--- src/rtl/width_convert_pkg.sv ---
// Shared types and helpers for the round-robin front end of the width converter.
package width_convert_pkg;

  typedef enum logic {
    ARB_IDLE   = 1'b0,
    ARB_LOCKED = 1'b1
  } arb_state_t;

  // Source-index width; a single requester still needs one bit to carry an index.
  function automatic int src_width(int n);
    return (n > 1) ? $clog2(n) : 1;
  endfunction

endpackage

--- src/rtl/rr_priority_pick.sv ---
// Combinational round-robin pick: first set request at or above rr_ptr, wrapping.
module rr_priority_pick
  import width_convert_pkg::*;
#(
  parameter int NUM_REQ = 4,
  parameter int SRC_W   = 2
) (
  input  logic [NUM_REQ-1:0] req,
  input  logic [SRC_W-1:0]   rr_ptr,
  output logic               any,
  output logic [SRC_W-1:0]   idx
);

  logic [2*NUM_REQ-1:0] req_dbl;
  logic [NUM_REQ-1:0]   req_rot;
  logic [SRC_W:0]       off;
  logic [SRC_W:0]       sum;
  logic                 found;

  // Rotating the doubled vector right puts rr_ptr at bit 0, so a plain
  // lowest-bit encoder yields the offset from the pointer.
  always_comb begin
    req_dbl = {req, req} >> rr_ptr;
    req_rot = req_dbl[NUM_REQ-1:0];
    any     = |req;
    off     = '0;
    found   = 1'b0;
    for (int i = 0; i < NUM_REQ; i++) begin
      if (req_rot[i] && !found) begin
        off   = (SRC_W+1)'(i);
        found = 1'b1;
      end
    end
    sum = {1'b0, rr_ptr} + off;
    if (sum >= (SRC_W+1)'(NUM_REQ)) begin
      sum = sum - (SRC_W+1)'(NUM_REQ);
    end
    idx = sum[SRC_W-1:0];
  end

endmodule

--- src/rtl/width_convert_rr_arb_rdy_val.sv ---
// Burst-locked round-robin arbiter feeding one width converter through a
// one-entry output register; each word is tagged with its requester index.
//
//   state      | meaning
//   ARB_IDLE   | no owner; pick next requester round-robin from rr_ptr
//   ARB_LOCKED | owner fixed until its req_last word is accepted
module width_convert_rr_arb_rdy_val
  import width_convert_pkg::*;
#(
  parameter  int NUM_REQ = 4,
  parameter  int TX_DW   = 16,
  localparam int SRC_W   = src_width(NUM_REQ)
) (
  input  logic                     clk,
  input  logic                     rst_b,
  input  logic [NUM_REQ-1:0]       req_valid,
  input  logic [NUM_REQ*TX_DW-1:0] req_data,
  input  logic [NUM_REQ-1:0]       req_last,
  output logic [NUM_REQ-1:0]       req_rdy,
  input  logic                     cv_rdy,
  output logic                     cv_valid,
  output logic [TX_DW-1:0]         cv_data,
  output logic [SRC_W-1:0]         cv_src,
  output logic                     cv_last,
  output logic                     grant_busy
);

  arb_state_t       state_q, state_d;
  logic [SRC_W-1:0] owner_q, owner_d;
  logic [SRC_W-1:0] rr_ptr_q, rr_ptr_d;
  logic             cv_valid_q, cv_valid_d;
  logic [TX_DW-1:0] cv_data_q, cv_data_d;
  logic [SRC_W-1:0] cv_src_q, cv_src_d;
  logic             cv_last_q, cv_last_d;

  logic             out_free;
  logic             pick_any;
  logic [SRC_W-1:0] pick_idx;
  logic             own_valid;
  logic             own_last;
  logic [TX_DW-1:0] own_data;
  logic             locked;
  logic             accept;

  rr_priority_pick #(
    .NUM_REQ (NUM_REQ),
    .SRC_W   (SRC_W)
  ) u_pick (
    .req    (req_valid),
    .rr_ptr (rr_ptr_q),
    .any    (pick_any),
    .idx    (pick_idx)
  );

  assign locked   = (state_q == ARB_LOCKED);
  assign out_free = !cv_valid_q || cv_rdy;

  always_comb begin
    own_valid = 1'b0;
    own_last  = 1'b0;
    own_data  = '0;
    for (int i = 0; i < NUM_REQ; i++) begin
      if (owner_q == SRC_W'(i)) begin
        own_valid = req_valid[i];
        own_last  = req_last[i];
        own_data  = req_data[i*TX_DW +: TX_DW];
      end
    end
  end

  // Ready follows out_free combinationally so a draining word and a new
  // word can swap in the same cycle.
  always_comb begin
    req_rdy = '0;
    for (int i = 0; i < NUM_REQ; i++) begin
      req_rdy[i] = locked && (owner_q == SRC_W'(i)) && out_free;
    end
  end

  assign accept = locked && out_free && own_valid;

  always_comb begin
    state_d    = state_q;
    owner_d    = owner_q;
    rr_ptr_d   = rr_ptr_q;
    cv_valid_d = cv_valid_q;
    cv_data_d  = cv_data_q;
    cv_src_d   = cv_src_q;
    cv_last_d  = cv_last_q;

    if (cv_valid_q && cv_rdy) begin
      cv_valid_d = 1'b0;
    end

    case (state_q)
      ARB_IDLE: begin
        if (pick_any) begin
          owner_d = pick_idx;
          state_d = ARB_LOCKED;
        end
      end
      ARB_LOCKED: begin
        if (accept) begin
          cv_valid_d = 1'b1;
          cv_data_d  = own_data;
          cv_src_d   = owner_q;
          cv_last_d  = own_last;
          if (own_last) begin
            state_d  = ARB_IDLE;
            rr_ptr_d = (owner_q == SRC_W'(NUM_REQ-1)) ? '0 : owner_q + 1'b1;
          end
        end
      end
      default: state_d = ARB_IDLE;
    endcase
  end

  always_ff @(posedge clk) begin
    if (!rst_b) begin
      state_q    <= ARB_IDLE;
      owner_q    <= '0;
      rr_ptr_q   <= '0;
      cv_valid_q <= 1'b0;
      cv_data_q  <= '0;
      cv_src_q   <= '0;
      cv_last_q  <= 1'b0;
    end else begin
      state_q    <= state_d;
      owner_q    <= owner_d;
      rr_ptr_q   <= rr_ptr_d;
      cv_valid_q <= cv_valid_d;
      cv_data_q  <= cv_data_d;
      cv_src_q   <= cv_src_d;
      cv_last_q  <= cv_last_d;
    end
  end

  assign cv_valid   = cv_valid_q;
  assign cv_data    = cv_data_q;
  assign cv_src     = cv_src_q;
  assign cv_last    = cv_last_q;
  assign grant_busy = locked;

endmodule

--- config.mk ---
export PLATFORM = asap7
export DESIGN_NAME = width_convert_rr_arb_rdy_val
export DESIGN_NICKNAME = d
export VERILOG_FILES = /design/src/rtl/width_convert_pkg.sv /design/src/rtl/rr_priority_pick.sv /design/src/rtl/width_convert_rr_arb_rdy_val.sv
export SDC_FILE = /design/constraint.sdc
export NUM_CORES = 1
export LEC_CHECK = 0
export BUFFER_PORTS_ARGS = -buffer_cell BUFx4_ASAP7_75t_R
export CORE_ASPECT_RATIO = 1.75
export CORE_UTILIZATION = 49
export CORNER = TC
export CTS_CLUSTER_DIAMETER = 30
export DETAILED_ROUTE_END_ITERATION = 10
export HOLD_SLACK_MARGIN = 3.0
export PLACE_DENSITY_LB_ADDON = 0.2
export SETUP_SLACK_MARGIN = 2.0
export SLEW_MARGIN = 15
export SYNTH_ARGS = -nofsm -noshare
export SYNTH_HDL_FRONTEND = slang
export SYNTH_SLANG_ARGS = --single-unit
--- constraint.sdc ---
# times in ps, capacitances in fF
create_clock -name clk -period 340 [get_ports clk]
set_input_delay 34 -clock clk [delete_from_list [all_inputs] [get_ports clk]]
set_output_delay 34 -clock clk [all_outputs]
set_load 2 [all_outputs]
---- Word level (Yosys, flattened, before mapping) ----
Cells that the tools add are included.
Widths: inputs -> output; s select.
word-level totals
  flip-flop bits (word level) ............. 25
  bits of input ports ..................... 75
  output and inout bits ................... 25
  word-level logic and storage cells ...... 67
operators by class
  $add $sub $neg .......................... 3
  magnitude comparators ................... 1
  equal/unequal tests ..................... 3
  shift-type cells ........................ 1
  multiplexer cells ....................... 27
  bitwise logic cells ..................... 1
  reduce and logical (&&, ||, !) cells .... 24
operator list
  operator             number
  $mux 16              4
  $mux 1               18
  $logic_and 1x1->1    14
  $mux 2               4
  $shr 8x2->4          1
  $eq 2x2->1 const B   2
  $logic_not 1->1      4
  $reduce_and 2->1     2
  $reduce_or 4->1      1
  $add 2x2->3          1
  $ge 3x3->1 const B   1
  $reduce_and 3->1     1
  $add 2x1->2 const B  1
  $eq 2x1->1 const B   1
  $logic_not 2->1      1
  $pmux 1 s2           1
  $sub 2x1->2 const B  1
  $logic_or 1x1->1     1
  $not 1->1            1

---- Longest topological paths before layout ----
Gate-level depths: netlist (run 1).
  depth after elaboration ................. 14
  gate-level depth with buffers ........... 8
  gate-level depth less buffers ........... 5

---- Cells and area by module ----
From an unflattened synthesis (run 1), not the netlist that was laid out.
second synthesis, totals
  cell total of the unflattened synthesis .. 256
  area, all modules ....................... 27.615 um^2
by module, submodules not included
  module                        instances  cells an instance  area an instance (um^2)  sequential area each (um^2)
  width_convert_rr_arb_rdy_val  1          238                25.821                   7.290
  rr_priority_pick              1          18                 1.793                    0.000

---- Worst setup path before layout (run 1) ----
Ideal clock, no wire load.
  path kind ............................... register -> register
  start ................................... reg owner_q[0]
  end ..................................... reg cv_src_q[1] (netlist: cv_src[1])
  library setup time ...................... 20.1 ps
  data arrival time ....................... 236.7 ps
  data required time ...................... 319.9 ps
  path slack .............................. 83.2 ps
  stages on the path, launching flop included .. 8
  path buffers ............................ 2
  clock period less this slack ............ 256.8 ps
  cell sequence ........................... DFFHQNx1 > INVx1 > OA211x2 > OR3x1 > BUFx6f > BUFx12f > NAND2x1 > OA211x2
on the way
  cells in the longest elaborated chain, start to end .. 7
  elaborated cells on any way between the ends .. 10
  those cells by class .................... 3 x eq/ne; 4 x mux; 3 x reduce/logical
ends and longest elaborated chain
  what                          RTL line                             source
  start, declared               width_convert_rr_arb_rdy_val.sv:29   logic [SRC_W-1:0] owner_q, owner_d;
  start signal, assigned        width_convert_rr_arb_rdy_val.sv:129  owner_q <= owner_d;
  $logic_not 2->1               width_convert_rr_arb_rdy_val.sv:63   if (owner_q == SRC_W'(i)) begin
  $mux 1 (3 in a row)           width_convert_rr_arb_rdy_val.sv:63
  $mux 1 *                      width_convert_rr_arb_rdy_val.sv:63
  $logic_and 1x1->1 *           width_convert_rr_arb_rdy_val.sv:80   assign accept = locked && out_free && own_valid;
  $reduce_and 2->1 (no line) *  -
  end signal, assigned          width_convert_rr_arb_rdy_val.sv:133  cv_src_q <= cv_src_d;
  end, declared                 width_convert_rr_arb_rdy_val.sv:33   logic [SRC_W-1:0] cv_src_q, cv_src_d;
Every way passes the cells marked *; elsewhere a longest branch is shown, timed or not.
A chain may end at the register's enable or synchronous reset.

---- Worst setup path in the final report (run 1) ----
  start ................................... reg owner_q[1]
  end ..................................... out req_rdy[2]
on the way
  cells in the longest elaborated chain, start to end .. 3
ends and longest elaborated chain
  what                            RTL line                            source
  $eq 2x2->1                      width_convert_rr_arb_rdy_val.sv:76  req_rdy[i] = locked && (owner_q == SRC_W'(i)) && out_free;
  $logic_and 1x1->1 (2 in a row)  width_convert_rr_arb_rdy_val.sv:76
  end, declared                   width_convert_rr_arb_rdy_val.sv:19  output logic [NUM_REQ-1:0] req_rdy,
Every way passes these cells.

==> flow_summary.yaml, run 1 <==
status:
  status: "completed"
synthesis:
  syn_inst: 267
  synth_cell_type_count: 26
  synth_warnings: 1
  ys_async_sr_fraction: 0
  syn_area_per_cell_um2: 0.1083
  synth_ff_type: "DFFHQNx1"
  ys_seq_elements: 25
  synth_area_um2: 28.93
  syn-num-nets: 342
  ys_seq_area_frac: 0.2520
placed_design:
  dp_cells: 427
  hpwl_um: 550.6
  gp_congestion: 0.5421
  port_buffers: 99
drt:
  viasPerCell: 5.828
  wl_m3_um: 334
  drtIter0Drc: 46
  wl_um: 664
  firstDrtPassIters: 2
  wl_m4_um: 56
  wl_per_cell_um: 1.541
  wl_m2_um: 195
  drc: 0
  drtAntennaViolNets: 0
  vias: 2512
timing:
  period_needed_ps: 297.8
  setup-violations-final: 0
  worst_slew_pin_slew_ps: 80.70
  final.setup.tns_ps: 0
  relSlewSlack: 0.7478
  max_freq_ghz: 3.358
  rsz0062_at_grt: "false"
  drv_slew: 0
  finClkSkew_ps: 4.520
  finalCritPeriodShare: 0.8758
  hold_viol: 0
layout:
  layout_common_cells: "99 x BUFx4, 38 x AND2x2, 34 x INVx1, 34 x AO21x1, 26 x OA211x2"
  area_growth_pct: 38.56
  fin_cells: 431
  drive_above_1_share: 0.6078
  layout_commonest_cell: "BUFx4"
  insertedDiodeCount: 0
  n_fill_cell: 351
  num-nets-final: 433
setup_path:
  criticalPathCategory: "register to output port"
  path_delay_family: "buffers and inverters"
  cp_data_arrival_time_ps: 264
  critPathBufInv: 3
  cp.required_ps: 306
  path_cells: "INVx1 -> BUFx3 -> AND3x1 -> BUFx4"
  cp_max_fo: 35
  slowest_stage: "DFFHQNx1"
  cp-end-kind: "output port"
  slowest_delay_ps: 80
  start_kind: "register"
clock_network:
  postCtsHoldBufs: 0
  cts_tree: "built"
  numCtsBuffers: 3
  cts_setup_buffers: 0
  root_buffer: "BUFx2"
  cts_buffer_depth: 2
  cts_sinks: 25
  clk_latency_ps: 49
  clkTransAtPathRegs_ps: 41
  cts_resized: 0
  htree_levels: 1
die:
  dieWidth_um: 7.808
  die-area_um2: 94.98
  num_rows: 37
  start_util: 0.5011
  io_pins: 100
  fp.dieH_um: 12.16
  core_area_um2: 57.72
power:
  peakVddDrop_mv: 4.572
  power-per-cell-area_nw_per_um2: 7760
  p_leak_nw: 37.86
grt:
  grt_start_max_net_pins: 36
  grt_pass1_wl_um: 1073
  gr-total-overflow: 0
  grtUsageTotal: 0.08743
  grt_pass1_vias: 2561
job:
  cap_violations: 0
hold_path:
  hold_path.class: "input port to register"
tightest hold or removal path, stage by stage:
cell	delay [ps]
BUFx4	21
OAI21x1	8
AND2x2	18
synthesized netlist by cell type (all sizes together), types with 3 or more instances:
master | number | area (um^2)
AO22 | 3 | 0.3937
INV | 34 | 1.487
OA21 | 20 | 2.041
BUF | 20 | 2.012
OA211 | 26 | 3.033
OR2 | 20 | 1.750
AND2 | 38 | 3.324
NOR2 | 5 | 0.4374
AND3 | 6 | 0.5249
AO21 | 34 | 2.974
NAND2 | 23 | 2.012
DFFHQN | 25 | 7.290
OR3 | 3 | 0.2624
routing by layer:
layer / up-vias / part of all wire / global-route usage
M7: - / 0 / 0
M5: 0 / 0.12 / 0.06142
M6: 0 / 0 / 0
M4: 68 / 0.084 / 0.02335
M2: 1227 / 0.29 / 0.1527
M1: 1069 / - / -
M3: 148 / 0.50 / 0.1877
final timing paths:
check | cells after the start | end | slack (ps) | startpoint
worst max-delay path | 4 | req_rdy[2] | 42 | owner_q[1]$_SDFFE_PN0P_
worst max register to register | 6 | cv_data[6]$_SDFFE_PN0P_ | 47 | owner_q[0]$_SDFFE_PN0P_
worst min-delay path | 3 | cv_valid$_SDFF_PN0_ | 10 | cv_rdy
worst min register to register | 2 | cv_valid$_SDFF_PN0_ | 73 | cv_valid$_SDFF_PN0_
kinds of logic after synthesis:
| group | count (synthesis) | synth area share |
|---|---|---|
| AND/OR/NAND/NOR | 98 | 0.2984 |
| XOR/XNOR | 1 | 0.005544 |
| buffers and inverters | 54 | 0.1210 |
| flip-flops | 25 | 0.2520 |
| AO/OA/AOI/OAI | 89 | 0.3231 |
where the power goes:
group | internal (mW) | switching (mW) | total (mW)
logic | 0.0990 | 0.0619 | 0.161
registers | 0.104 | 0.00892 | 0.113
clock network | 0.0121 | 0.0255 | 0.0376
cell type report:
class	instances	area, um^2	share of cell area
clock buffer	4	0.2916	0.007275
tap	74	2.158	0.05384
multi-input combinational	188	18.14	0.4525
inverter	34	1.487	0.03710
sequential	25	7.290	0.1819
timing repair buffer	106	10.72	0.2674
flip-flops by register name, indices dropped and copies added, names as in the netlist:
register,count
cv_data,16
cv_src,2
cv_last,1
owner_q,2
cv_valid,1
grant_busy,1
rr_ptr_q,2
per-stage QoR:
stage	setup WS [ps]	hold slack, ps	utilization	cell area [um^2]	power (mW)
after CTS	42.13	9.973	0.6944	40.08	0.3129
after detailed placement	50.90	72.35	0.6893	39.79	0.2785
after floorplan	83.15	47.92	-	28.93	0.2360
after global placement	57.71	72.35	0.6893	39.79	0.2768
after global routing	31.25	8.636	0.6944	40.08	0.3224
final	42.21	10.29	0.6944	40.08	0.3110
No activity file was read; power rests on OpenSTA's default activity.
==> inputs of run 2 (changes only) <==
clock period = 300 ps   (was 340 ps; I/O delays follow)
==> run 2 against run 1 <==
Critical endpoint unchanged. Via count rose by 1.5%. Flip-flop and latch count unchanged. Count of clock-buffer cells in the layout is the same. Worst hold slack worse by 3.9 ps. Final cell count up 0.23%. Utilization is 0.61 points higher. Sequential share of layout area is 0.16 points lower. Design area is 0.87% higher.
==> flow_summary.yaml, run 2 (synthesized netlist as in run 1, its figures left out) <==
status:
  status: "completed"
timing:
  finalCritPeriodShare: 0.9571
  finClkSkew_ps: 4.404
  setup-violations-final: 0
  whs_ps: 6.385
  worst_slew_pin_slew_ps: 61.29
  final.setup.tns_ps: 0
  rsz0062_at_grt: "false"
  relSlewSlack: 0.8085
  hold_viol: 0
  max_freq_ghz: 3.483
  period_needed_ps: 287.1
  drv_slew: 0
layout:
  area_growth_pct: 39.77
  drive_above_1_share: 0.6117
  num-nets-final: 434
  layout_common_cells: "99 x BUFx4, 38 x AND2x2, 34 x AO21x1"
  insertedDiodeCount: 0
  largest_register_ff_count: 16
  fin_cells: 432
  final_area_um2: 40.43
  layout_commonest_cell: "BUFx4"
drt:
  vias: 2549
  drc: 0
  wl_m4_um: 56
  viasPerCell: 5.900
  drtAntennaViolNets: 0
  wl_m2_um: 198
  wl_per_cell_um: 1.491
  wl_um: 644
  drtIter0Drc: 21
  firstDrtPassIters: 2
  wl_m3_um: 305
setup_path:
  path_common_cell: "BUFx6f"
  slowest_stage: "DFFHQNx1"
  critPathBufInv: 4
  cp.required_ps: 270
  criticalPathCategory: "register to output port"
  slowest_delay_ps: 67
  cp_data_arrival_time_ps: 257
  path_delay_family: "buffers and inverters"
  cp_max_fo: 21
  cp-end-kind: "output port"
  start_kind: "register"
  path_cells: "BUFx6f -> INVx3 -> BUFx6f -> AND3x1 -> BUFx4"
placed_design:
  hpwl_um: 528.3
  dpl-instance-area_um2: 40.11
  port_buffers: 99
  dp_cells: 428
  gp_congestion: 0.5418
die:
  start_util: 0.5011
  fp.dieH_um: 12.16
  dieWidth_um: 7.808
  io_pins: 100
  die-area_um2: 94.98
  num_rows: 37
  core_area_um2: 57.72
power:
  power-per-cell-area_nw_per_um2: 8791
  peakVddDrop_mv: 5.926
  finalPower_mw: 0.3554
  p_leak_nw: 38.74
grt:
  grt_start_max_net_pins: 27
  grtUsageTotal: 0.08608
  grt_pass1_vias: 2613
  grt_pass1_wl_um: 1064
  gr-total-overflow: 0
clock_network:
  htree_levels: 1
  cts_sinks: 25
  cts_tree: "built"
  cts_buffer_depth: 2
  root_buffer: "BUFx2"
  numCtsBuffers: 3
  clk_latency_ps: 49
  clkTransAtPathRegs_ps: 41
hold_path:
  hold_path.class: "input port to register"
job:
  cap_violations: 0
## run 2: changes by cell type in the layout (fill, tap and decap cells not counted), sizes merged
cell | before | now
BUF | 110 | 111
## run 2: worst paths after layout
| path | startpoint | endpoint | slack [ps] | cells after the start |
|---|---|---|---|---|
| setup / recovery | owner_q[1]$_SDFFE_PN0P_ | req_rdy[2] | 13 | 5 |
| hold / removal | cv_rdy | cv_valid$_SDFF_PN0_ | 6 | 3 |
| setup reg to reg | owner_q[1]$_SDFFE_PN0P_ | cv_data[8]$_SDFFE_PN0P_ | 18 | 7 |
| hold reg to reg | cv_valid$_SDFF_PN0_ | cv_valid$_SDFF_PN0_ | 73 | 2 |
## run 2: final cells by class
cell class                      count  area [um^2]
Multi-Input combinational cell    188        18.14
Clock buffer                        4       0.2916
Tap cell                           74        2.158
Fill cell                         339        17.29
Inverter                           34        1.516
Sequential cell                    25        7.290
Timing Repair Buffer              107        11.04
## run 2: per-stage QoR
step | setup slack (ps) | util
after floorplan | 43.15 | -
after global placement | 27.26 | 0.6949
after detailed placement | 23.02 | 0.6949
after CTS | 9.609 | 0.7002
after global routing | 4.293 | 0.7004
final | 12.88 | 0.7004
## run 2: worst reg2reg max path: cells and delay by family (launching register included)
| family | cells | stage delay, ps |
|---|---|---|
| AOI/OAI and AO/OA | 2 | 64 |
| buffers and inverters | 2 | 69 |
| DFF | 1 | 68 |
| and+or+nand+nor | 3 | 69 |
## run 2: where the power goes
| part | internal, mW | switching (mW) | leakage, nW | total (mW) |
|---|---|---|---|---|
| Sequential | 0.117 | 0.00969 | 5.61 | 0.127 |
| Clock | 0.0137 | 0.0288 | 0.273 | 0.0425 |
| Combinational | 0.115 | 0.0709 | 32.9 | 0.186 |
| Total | 0.246 | 0.109 | 38.7 | 0.355 |
## run 2: routing by layer
metal  up-vias  GRT usage  share of wire
M7           -          0              0
M6           0          0              0
M5           0    0.06834           0.13
M4          68    0.02335          0.087
M3         161     0.1722           0.47
M2        1249     0.1586           0.31
M1        1071          -              -
## run 2: what timing repair did
item,4_1_cts,5_1_grt
hold buffers,0,0
setup buffers,0,0
endpoints found under the hold margin,0,0
gates resized for setup,1,1
setup endpoints to repair,1,1
==> inputs of run 3 (changes only) <==
CORE_UTILIZATION = 52   (was 49)
SYNTH_HIERARCHICAL = 1   (was not set)
SYNTH_MINIMUM_KEEP_SIZE = 0   (was not set)
clock period = 340 ps   (was 300 ps; I/O delays follow)
==> run 3 against run 2 <==
Worst hold slack gained 2.8 ps. First-iteration DRC count increased by 100%. Worst setup slack improved by 16 ps. Clock power fell by 10%. Critical path depth decreased by 1. Wire length shrank 5.3%. Critical endpoint is now req_rdy[1]. Largest cell class unchanged. Largest power group unchanged.
==> flow_summary.yaml, run 3 <==
power:
  peakVddDrop_mv: 4.534
  power-per-cell-area_nw_per_um2: 8050
  finalPower_mw: 0.3137
  p_leak_nw: 36.68
die:
  core_area_um2: 51.54
  start_util: 0.5358
  num_rows: 35
  fp.dieH_um: 11.64
  die-area_um2: 87.39
  dieWidth_um: 7.508
  io_pins: 100
placed_design:
  hpwl_um: 521.8
  port_buffers: 99
  gp_congestion: 0.5253
setup_path:
  start_kind: "register"
  worstReg2RegStart: "owner_q[0]$_SDFFE_PN0P_"
  cp.required_ps: 306
  cp_data_arrival_time_ps: 278
  cp-startpoint: "owner_q[0]$_SDFFE_PN0P_"
  cp-end-kind: "output port"
  criticalPathCategory: "register to output port"
  cp_max_fo: 24
layout:
  drive_above_1_share: 0.6149
  layout_common_cells: "99 x BUFx4, 34 x AND2x2, 34 x AO21x1"
  layout_commonest_cell: "BUFx4"
  area_growth_pct: 41.13
  num-nets-final: 424
  insertedDiodeCount: 0
  largest_register_ff_count: 16
job:
  cap_violations: 0
synthesis:
  ys_seq_area_frac: 0.2640
  synthTopCellsByArea: "DFFHQNx1 26%, AND2x2 11%, AO21x1 11%, OA211x2 11%, OA21x2 8.9%"
  synth_ff_type: "DFFHQNx1"
  ys_async_sr_fraction: 0
  synth_area_um2: 27.62
  synth_warnings: 33
  yosys.area.top_type_share: 0.2640
  syn_inst: 256
  synth_top_cell_by_area: "DFFHQNx1"
  syn_area_per_cell_um2: 0.1079
  syn-num-nets: 331
  synth_cell_type_count: 26
  yosys-top-cells-count: "34 x AND2x2, 34 x AO21x1, 33 x INVx1"
  ys_seq_elements: 25
grt:
  grt_pass1_vias: 2597
  grtUsageTotal: 0.08899
  grt_start_max_net_pins: 28
  grt_pass1_wl_um: 1039
  gr-total-overflow: 0
drt:
  wl_per_cell_um: 1.459
  drc: 0
  wl_m4_um: 52
  drtAntennaViolNets: 0
  wl_um: 610
  viasPerCell: 5.754
  firstDrtPassIters: 3
  wl_m2_um: 182
  wl_m3_um: 295
  drtIter0Drc: 43
  vias: 2405
timing:
  finClkSkew_ps: 4.816
  worst_slew_pin_slew_ps: 90.31
  drv_slew: 0
  period_needed_ps: 311.5
  rsz0062_at_grt: "false"
  final.setup.tns_ps: 0
  max_freq_ghz: 3.210
  hold_viol: 0
  setup-violations-final: 0
  relSlewSlack: 0.7178
  finalCritPeriodShare: 0.9163
clock_network:
  htree_levels: 1
  cts_setup_buffers: 0
  postCtsHoldBufs: 0
  numCtsBuffers: 3
  clkTransAtPathRegs_ps: 43
  root_buffer: "BUFx2"
  cts_sinks: 25
  clk_latency_ps: 50
  cts_resized: 0
  cts_tree: "built"
  cts_buffer_depth: 2
hold_path:
  hold_path.class: "input port to register"
  hold_start: "cv_rdy"
status:
  status: "completed"
run 3: cell types whose count changed after synthesis, moves of 2 or more:
cell	change
AND2x2	-4
OA21x2	+4
AND3x1	-3
OR2x2	-3
AO22x1	-2
NAND2x1	+2
run 3: path summary, 6_finish.rpt:
path	endpoint	slack, ps	depth (start not counted)
setup / recovery	req_rdy[1]	28	4
hold / removal	cv_valid$_SDFF_PN0_	9	3
setup reg to reg	cv_last$_SDFFE_PN0P_	47	6
hold reg to reg	cv_valid$_SDFF_PN0_	73	2
run 3: metal layers:
metal | track usage | vias to the layer above | part of all wire
M7 | 0 | - | 0
M3 | 0.1876 | 134 | 0.48
M2 | 0.1494 | 1187 | 0.30
M5 | 0.06842 | 0 | 0.13
M1 | - | 1026 | -
M6 | 0 | 0 | 0
M4 | 0.02836 | 58 | 0.085
run 3: cells by family (layout without fill, tap and decap cells):
family,after synthesis,count (layout),synth area share
buffers and inverters,54,146,0.1220
XOR/XNOR,1,1,0.005808
AND/OR/NAND/NOR,87,87,0.2772
AO/OA/AOI/OAI,89,89,0.3310
flip-flops,25,25,0.2640
run 3: stage by stage:
stage	hold slack [ps]	worst slack (ps)	area, um^2	cells	util
CTS	9.684	32.55	38.97	418	0.7562
global placement	71.55	53.71	38.68	414	0.7505
finish	9.141	28.47	38.97	418	0.7562
global route	8.190	19.44	38.97	418	0.7562
detailed placement	72.22	47.46	38.68	414	0.7505
floorplan	47.92	78.30	27.61	256	-
run 3: layout make-up:
type | count | area [um^2]
fillers | 281 | 12.57
clock buffers | 4 | 0.2916
well taps | 70 | 2.041
inverters | 34 | 1.502
multi-input cells | 177 | 16.96
flip-flops and latches | 25 | 7.290
repair buffers | 108 | 10.89
run 3: report_power, final:
part           switching, mW  leakage, nW  internal [mW]
clock network         0.0261        0.273         0.0121
logic                 0.0621         30.8         0.0994
registers            0.00918         5.62          0.105
total                 0.0974         36.7          0.216
run 3: critical path, stage by stage, from the launching register on:
cell	delay [ps]
DFFHQNx1	93
INVx1	27
BUFx3	42
AND3x1	33
BUFx4	26
